## src/rtl/alu_exec_pipe.sv

```systemverilog
// alu_exec_pipe: two-stage valid/ready 32-bit execute unit.
//   S1 holds the accepted operation and operands. S2 holds the computed
//   result and its flags for write-back.
// Ports:
//   clk, rst            clock, async active-high reset
//   in_valid/in_ready   upstream handshake; alu_op, op_a, op_b are the payload
//   out_valid/out_ready downstream handshake; result, zero, err are the payload
//   ovf                 signed overflow on ADD/SUB (only with ALU_OVF_EN)
// Codes: 000 AND, 001 OR, 010 ADD, 011 XOR, 100 NOR, 110 SUB, 111 SLT,
//        101 undefined (result 0, err 1).
// Optional macro: ALU_OVF_EN adds the ovf port and its logic.
module alu_exec_pipe #(
  parameter int WIDTH = 32
) (
  input  logic             clk,
  input  logic             rst,
  input  logic             in_valid,
  output logic             in_ready,
  input  logic [2:0]       alu_op,
  input  logic [WIDTH-1:0] op_a,
  input  logic [WIDTH-1:0] op_b,
  output logic             out_valid,
  input  logic             out_ready,
  output logic [WIDTH-1:0] result,
  output logic             zero,
  output logic             err
`ifdef ALU_OVF_EN
  ,
  output logic             ovf
`endif
);

  localparam logic [2:0] OP_AND = 3'b000;
  localparam logic [2:0] OP_OR  = 3'b001;
  localparam logic [2:0] OP_ADD = 3'b010;
  localparam logic [2:0] OP_XOR = 3'b011;
  localparam logic [2:0] OP_NOR = 3'b100;
  localparam logic [2:0] OP_SUB = 3'b110;
  localparam logic [2:0] OP_SLT = 3'b111;

  typedef struct packed {
    logic [2:0]       op;
    logic [WIDTH-1:0] a;
    logic [WIDTH-1:0] b;
  } req_t;

  typedef struct packed {
    logic [WIDTH-1:0] res;
    logic             zero;
    logic             err;
`ifdef ALU_OVF_EN
    logic             ovf;
`endif
  } rsp_t;

  logic s1_v;
  req_t s1;
  rsp_t s2, nxt;
  logic s2_adv;

  // S2 takes S1 whenever it is empty or its current result leaves this cycle.
  assign s2_adv   = s1_v && (!out_valid || out_ready);
  assign in_ready = !s1_v || s2_adv;

  // Result/flag computation from S1.
  logic [WIDTH-1:0] sum, dif;
  assign sum = s1.a + s1.b;
  assign dif = s1.a - s1.b;

  always_comb begin
    nxt = '0;
    case (s1.op)
      OP_AND:  nxt.res = s1.a & s1.b;
      OP_OR:   nxt.res = s1.a | s1.b;
      OP_ADD:  nxt.res = sum;
      OP_XOR:  nxt.res = s1.a ^ s1.b;
      OP_NOR:  nxt.res = ~(s1.a | s1.b);
      OP_SUB:  nxt.res = dif;
      OP_SLT:  nxt.res = {{(WIDTH-1){1'b0}}, ($signed(s1.a) < $signed(s1.b))};
      default: nxt.err = 1'b1;  // 101: result stays 0
    endcase
`ifdef ALU_OVF_EN
    // ADD: like-signed operands, result sign flips.
    // SUB: unlike-signed operands, result sign differs from A.
    if (s1.op == OP_ADD)
      nxt.ovf = (s1.a[WIDTH-1] == s1.b[WIDTH-1]) && (sum[WIDTH-1] != s1.a[WIDTH-1]);
    else if (s1.op == OP_SUB)
      nxt.ovf = (s1.a[WIDTH-1] != s1.b[WIDTH-1]) && (dif[WIDTH-1] != s1.a[WIDTH-1]);
`endif
    nxt.zero = (nxt.res == '0);
  end

  // S1: operand register.
  always_ff @(posedge clk or posedge rst) begin
    if (rst) begin
      s1_v <= 1'b0;
      s1   <= '0;
    end else if (in_valid && in_ready) begin
      s1_v <= 1'b1;
      s1   <= '{op: alu_op, a: op_a, b: op_b};
    end else if (s2_adv) begin
      s1_v <= 1'b0;
    end
  end

  // S2: output register; contents only change on s2_adv, so they hold
  // steady while the consumer stalls.
  always_ff @(posedge clk or posedge rst) begin
    if (rst) begin
      out_valid <= 1'b0;
      s2        <= '0;
      s2.zero   <= 1'b1;
    end else if (s2_adv) begin
      out_valid <= 1'b1;
      s2        <= nxt;
    end else if (out_valid && out_ready) begin
      out_valid <= 1'b0;
    end
  end

  assign result = s2.res;
  assign zero   = s2.zero;
  assign err    = s2.err;
`ifdef ALU_OVF_EN
  assign ovf    = s2.ovf;
`endif

endmodule

```

## config.mk

```make
export PLATFORM = asap7
export DESIGN_NAME = alu_exec_pipe
export DESIGN_NICKNAME = d
export VERILOG_FILES = /design/src/rtl/alu_exec_pipe.sv
export SDC_FILE = /design/constraint.sdc
export NUM_CORES = 1
export LEC_CHECK = 0
export BUFFER_PORTS_ARGS = -buffer_cell BUFx4_ASAP7_75t_R
export CAP_MARGIN = 20
export CORE_MARGIN = 0.75
export CORE_UTILIZATION = 50
export CORNER = TC
export CTS_CLUSTER_DIAMETER = 25
export DETAILED_ROUTE_END_ITERATION = 10
export GPL_ROUTABILITY_DRIVEN = 1
export PLACE_DENSITY = 0.79
export SYNTH_ARGS = -nofsm -noshare
export SYNTH_HDL_FRONTEND = slang
export SYNTH_SLANG_ARGS = --single-unit
export TNS_END_PERCENT = 50
```

## constraint.sdc

```tcl
# times in ps, capacitances in fF
create_clock -name clk -period 990 [get_ports clk]
set_input_delay 49.5 -clock clk [delete_from_list [all_inputs] [get_ports clk]]
set_output_delay 49.5 -clock clk [all_outputs]
set_load 1 [all_outputs]
```

==> flow_summary.toml, run 1 <==
[yosys]
synth.most_common_cell = "AO21x1"
syn_area_per_cell_um2 = 0.122
synthCells = 1321
netlist_area_um2 = 161
yosys_register_bits = 103
yosys_warnings = 1
synth_ff_type = "DFFASRHQNx1"
synth_compound_area_frac = 0.333
yosysSeqAreaShare = 0.243
synthXorXnorAreaFrac = 0.0759
synth_common_cells = "AO21x1, OA21x2, INVx1"
synthSimpleGateAreaFrac = 0.226
synth_cell_type_count = 49
synth_comb_area_leader = "compound AO/OA/AOI/OAI gates"
synth_fa_ha_area_frac = 0.0328
yosysTopAreaCell = "DFFASRHQNx1"
synthArstFlopShare = 1.00
synth_top_area_share = 0.243
ys_top_cells_by_area = "DFFASRHQNx1, OA21x2, AO21x1, NAND2x1, AND2x2"

[sta]
fin_crit_sh = 0.601
hold_viol = 0
setup_viol = 0
tightest_slew_ps = 229
max_freq_mhz = 1680
fin_tns_setup_ps = 0
hold_ws_ps = 10.4
report.final.slew_viol_count = 0
fin_skew_ps = 7.36
rsz0062_at_grt = "false"
slew-limit-headroom = 0.286
period_needed_ps = 595

[worst_setup_path]
cp.arrival_ps = 649
critPathCapture = "zero"
startpoint_type = "register"
worstReg2RegEnd = "zero"
reg2reg_depth = 11
crit_path_max_fanout = 34
timing.critical_path.to_type = "register"
rrSetupSlack_ps = 395
r2r_start = "s1[64]"
cp_data_required_time_ps = 1044
crit_path_start = "s1[64]"
critPathKind = "register to register"

[drt]
drtIter0Drc = 474
vias_per_cell = 8.21
wire_per_inst_um = 2.49
vias = 13569
remaining_drc_errors = 0
antenna_left = 0
wl_um = 4110
first_pass_iters = 4

[clock_network]
clk_path_buf_depth = 2
cts_buffers = 9
clk_pin_slew_ps = 34
htree_levels = 3
cts_tree = "built"
ctsResizeCount = 0
hold_buffers = 23
cts.sinks = 103
cts-root-buf = "BUFx4"
clk_latency_ps = 74
cts_setup_buffers = 0

[grt]
grt-ovfl-total = 0
grt_pass1_vias = 11755
grt_pass1_wl_um = 6310
grt_max_degree = 65
grtUsageTotal = 0.129

[die]
fp.dieH_um = 19.4
start_util = 0.504
core-area_um2 = 319
die_w_um = 19.4
top_level_ports = 107
row_count = 66
die_area_um2 = 377

[run_status]
status = "complete, no violations"

[power_and_ir_drop]
ir_drop_uv = 1080
power_frac_comb = 0.639
seqPwrFrac = 0.255
power_switching_w = 0.000310
cellPowerDensity_nw_per_um2 = 3880
p_sw_frac = 0.446
p_leak_nw = 128
power.internal_w = 0.000385
clock_power_share = 0.107

[cells_and_area]
fillers = 1705
layout.nets = 1588
design_area_um2 = 179
syn_to_final_growth_pct = 11.6
multiInputGateArea_um2 = 107
layout-drive-gt1-share = 0.403
regArea_um2 = 39.0
antenna_cells = 0

[place]
place_congestion = 0.657
io_buffers = 106
dpl_cell_area_um2 = 172
dp_hpwl_um = 3150

[worst_hold_path]
hold_class = "primary input to asynchronous set/reset pin"

[flow_run]
drv_cap = 0
[cell usage in the layout, fill, tap and decap left out, types with 44 or more instances in the layout]
cell type / count
BUFx2: 69
NAND2x1: 97
OA21x2: 135
BUFx4: 115
AND2x2: 79
INVx1: 124
TIEHIx1: 103
OR2x2: 44
AND3x1: 65
DFFASRHQNx1: 103
AO21x1: 147
[how the worst min path moves through the flow]
stage,startpoint,end
after floorplan,out_ready,out_valid
after global placement,err,err
after detailed placement,err,err
after CTS,op_a[2],s1[34]
after global routing,op_b[20],s1[20]
final,rst,s1[48]
[cells by family after synthesis]
group / after synthesis
other cells: 1
flops: 103
xor+xnor: 75
fa+ha+maj: 39
compound gates: 475
buf+inv: 229
simple gates: 399
[registers in the layout (all words and copies together) (netlist names)]
| name | flops |
|---|---|
| s1_v | 1 |
| out_valid | 1 |
| zero | 1 |
| result | 32 |
| err | 1 |
| s1 | 67 |
[metrics by stage]
step                      total power [W]  cells  utilization  setup WS, ps
after floorplan                  0.000547   1423            -           496
after global placement           0.000609   1567        0.539           415
after detailed placement         0.000613   1567        0.539           407
after CTS                        0.000686   1606        0.552           404
after global routing             0.000717   1652        0.563           386
final                            0.000695   1652        0.563           395
[worst max-delay path, stage by stage, from the launching register on]
cell	delay, ps
DFFASRHQNx1	134
INVx1	34
BUFx3	58
OR3x1	96
OR3x1	33
OA21x2	23
AND4x1	32
AND4x1	33
AND4x1	31
AND5x1	46
AND3x1	26
AO32x1	25
[layout make-up]
class	count	area share
Clock buffer	10	0.00626
Multi-Input combinational cell	988	0.598
Clock inverter	6	0.00740
Tie cell	103	0.0251
Tap cell	132	0.0215
Timing Repair Buffer	183	0.0923
Inverter	127	0.0313
Sequential cell	103	0.218
[metal layers]
metal / GRT usage / share of wire / vias to the layer above / routed length, um
M4: 0.0401 / 0.15 / 110 / 604
M3: 0.245 / 0.47 / 1105 / 1920
M7: 0 / 0 / - / 0
M1: - / - / 4930 / -
M5: 0.0254 / 0.021 / 7 / 86
M6: 0 / 0.0022 / 0 / 9
M2: 0.323 / 0.36 / 7417 / 1480
[power groups by stage]
stage,sequential [W],clock [W],combinational [W]
after floorplan,0.000157,0,0.000390
after CTS,0.000177,0.0000744,0.000435
after detailed placement,0.000180,0,0.000432
after global routing,0.000179,0.0000785,0.000459
after global placement,0.000180,0,0.000429
final,0.000177,0.0000741,0.000444
Note: power is estimated with default switching activity, not from simulation.
==> run 2, diff against run 1 <==
--- a/config.mk
+++ b/config.mk
@@ -5,6 +5,7 @@
 export SDC_FILE = /design/constraint.sdc
 export NUM_CORES = 1
 export LEC_CHECK = 0
+export ABC_AREA = 1
 export BUFFER_PORTS_ARGS = -buffer_cell BUFx4_ASAP7_75t_R
 export CAP_MARGIN = 20
 export CORE_MARGIN = 0.75
@@ -13,7 +14,7 @@
 export CTS_CLUSTER_DIAMETER = 25
 export DETAILED_ROUTE_END_ITERATION = 10
 export GPL_ROUTABILITY_DRIVEN = 1
-export PLACE_DENSITY = 0.79
+export PLACE_DENSITY = 0.78
 export SYNTH_ARGS = -nofsm -noshare
 export SYNTH_HDL_FRONTEND = slang
 export SYNTH_SLANG_ARGS = --single-unit
==> constraint.sdc (replaced) <==
# times in ps, capacitances in fF
create_clock -name clk -period 580 [get_ports clk]
set_input_delay 29 -clock clk [delete_from_list [all_inputs] [get_ports clk]]
set_output_delay 29 -clock clk [all_outputs]
set_load 1 [all_outputs]
==> run 2 against run 1 <==
Effect of this change: non-clock buffer count increased by 76; critical endpoint unchanged; clock skew hardly changed; power increased by 94%.
==> flow_summary.toml, run 2 <==
[sta]
slew-limit-headroom = 0.357
fin_crit_sh = 0.808
rsz0062_at_grt = "false"
report.final.slew_viol_count = 0
max_freq_mhz = 2130
period_needed_ps = 469
setup_viol = 0
hold_viol = 0
tightest_slew_ps = 206
fin_skew_ps = 7.40
fin_tns_setup_ps = 0

[yosys]
synth_common_cells = "NOR2x1, NAND2x1, INVx1"
synthCells = 1489
yosys_register_bits = 103
synth.most_common_cell = "NOR2x1"
synthArstFlopShare = 1.00
yosys_warnings = 1
yosysTopAreaCell = "DFFASRHQNx1"
netlist_area_um2 = 169
synth_ff_type = "DFFASRHQNx1"
synth_cell_type_count = 37
ys_top_cells_by_area = "DFFASRHQNx1, NOR2x1, NAND2x1, OAI21x1, AOI21x1"
yosysSeqAreaShare = 0.231
syn_area_per_cell_um2 = 0.114
synth_top_area_share = 0.231

[clock_network]
cts_buffers = 9
clk_path_buf_depth = 2
clk_latency_ps = 75
cts_tree = "built"
cts-root-buf = "BUFx4"
ctsResizeCount = 0
clk_pin_slew_ps = 34
htree_levels = 3
cts.sinks = 103

[die]
die_w_um = 19.9
start_util = 0.510
die_area_um2 = 396
core-area_um2 = 332
row_count = 67
fp.dieH_um = 19.9
top_level_ports = 107

[worst_setup_path]
timing.critical_path.to_type = "register"
critical_path.top_delay_family = "simple AND/OR/NAND/NOR gates"
startpoint_type = "register"
critPathKind = "register to register"
worstReg2RegEnd = "zero"
worstPathCellList = "INVx2 -> AND3x1 -> NAND2x1 -> OAI21x1 -> NOR2x1 -> NAND3x1 -> NOR2x1 -> NAND2x1 -> NOR3x1 -> NAND3x1 -> NOR2x1 -> NAND2x1 -> NOR2x1 -> NAND2x1 -> OAI21x1"
cp_slowest_cell = "AND3x1"
crit_path_max_fanout = 18
cp_data_required_time_ps = 652
reg2reg_depth = 15
crit_buf_inv = 1
max_stage_delay_ps = 103
rrSetupSlack_ps = 111
cp.arrival_ps = 540
r2r_start = "s1[66]"

[grt]
grt_pass1_vias = 12026
grt_pass1_wl_um = 6050
grtUsageTotal = 0.122
grt_max_degree = 52
grt-ovfl-total = 0

[cells_and_area]
largest_register_ffs = 67
antenna_cells = 0
layout.nets = 1854
registers.top_by_ff_count = "s1"
syn_to_final_growth_pct = 15.5
mostFrequentLayoutCells = "NOR2x1, NAND2x1, INVx1, AO21x1, BUFx2"
final_common_cell = "NOR2x1"
final_util = 0.589
layout-drive-gt1-share = 0.270

[run_status]
status = "complete, no violations"

[place]
io_buffers = 106
place_congestion = 0.643
dp_hpwl_um = 3210

[worst_hold_path]
hold_class = "primary input to asynchronous set/reset pin"

[flow_run]
drv_cap = 0

[power_and_ir_drop]
power_frac_comb = 0.685
p_sw_frac = 0.512
power_switching_w = 0.000692
ir_drop_uv = 2370
clock_power_share = 0.093
cellPowerDensity_nw_per_um2 = 6910
p_leak_nw = 134
power.internal_w = 0.000660
seqPwrFrac = 0.223

[drt]
antenna_left = 0
remaining_drc_errors = 0
wire_per_inst_um = 2.03
wl_um = 3890
drtIter0Drc = 278
first_pass_iters = 4
vias_per_cell = 6.97
vias = 13376
run 2: changes by cell type in the layout (fill, tap and decap cells not counted), moves of 47 or more:
| cell | delta |
|---|---|
| OAI21x1 | +95 |
| INVx1 | +62 |
| OA21x2 | -97 |
| AOI21x1 | +86 |
| BUFx2 | +71 |
| AND3x1 | -47 |
| NOR2x1 | +230 |
| NAND2x1 | +95 |
run 2: repair_timing:
| action | CTS | global route |
|---|---|---|
| setup buffers | 0 | 0 |
| endpoints found under the hold margin | 94 | 0 |
| hold buffers | 140 | 0 |
run 2: cell families after synthesis:
group	Yosys count	synth area share
xor gates and xnor gates	64	0.0613
other	1	0.000258
buffers and inverters	280	0.0945
DFF	103	0.231
AOI/OAI and AO/OA	447	0.290
adders and majority gates	5	0.00474
and+or+nand+nor	589	0.318
run 2: worst register-to-register path, stage by stage, from the launching register on:
cell         delay, ps
DFFASRHQNx1         98
INVx2               38
AND3x1             103
NAND2x1             29
OAI21x1             15
NOR2x1              17
NAND3x1             19
NOR2x1              15
NAND2x1             17
NOR3x1              17
NAND3x1             19
NOR2x1              21
NAND2x1             20
NOR2x1              15
NAND2x1             13
OAI21x1             10
run 2: how the worst max path moves through the flow:
stage	slack (ps)	depth (start not counted)	end	from
floorplan	158	1	zero	rst
global placement	132	14	zero	s1[66]
detailed placement	125	15	zero	s1[66]
CTS	120	15	zero	s1[66]
global route	97	15	zero	s1[66]
finish	111	15	zero	s1[66]
run 2: final cells by class:
type / instances / area [um^2]
Timing Repair Buffer: 259 / 22.2
Clock inverter: 6 / 1.53
Tap cell: 134 / 3.91
Fill cell: 1822 / 137
Sequential cell: 103 / 39.0
Tie cell: 103 / 4.51
Clock buffer: 10 / 1.09
Multi-Input combinational cell: 1105 / 114
Inverter: 200 / 9.01
run 2: routing by layer:
| metal | GRT usage | part of all wire | routed length, um |
|---|---|---|---|
| M2 | 0.290 | 0.36 | 1380 |
| M3 | 0.241 | 0.48 | 1860 |
| M4 | 0.0367 | 0.14 | 533 |
| M5 | 0.0256 | 0.029 | 113 |
| M6 | 0 | 0.00026 | 1 |
| M7 | 0 | 0 | 0 |
run 2: stage by stage:
step / instances / setup slack, ps / hold slack (ps) / total power, W / cell area [um^2]
after floorplan: 1591 / 158 / 34.4 / 0.00107 / 174
after global placement: 1764 / 132 / 57.3 / 0.00120 / 183
after detailed placement: 1764 / 125 / 57.9 / 0.00121 / 183
after CTS: 1920 / 120 / 6.71 / 0.00135 / 195
after global routing: 1920 / 97.1 / 4.91 / 0.00140 / 195
final: 1920 / 111 / 6.30 / 0.00135 / 195
run 2: power by group through the flow:
stage                     registers, W  logic, W  clock network (W)
after floorplan               0.000273  0.000801                  0
after global placement        0.000306  0.000893                  0
after detailed placement      0.000307  0.000902                  0
after CTS                     0.000301  0.000919           0.000127
after global routing          0.000305  0.000965           0.000133
final                         0.000301  0.000925           0.000125
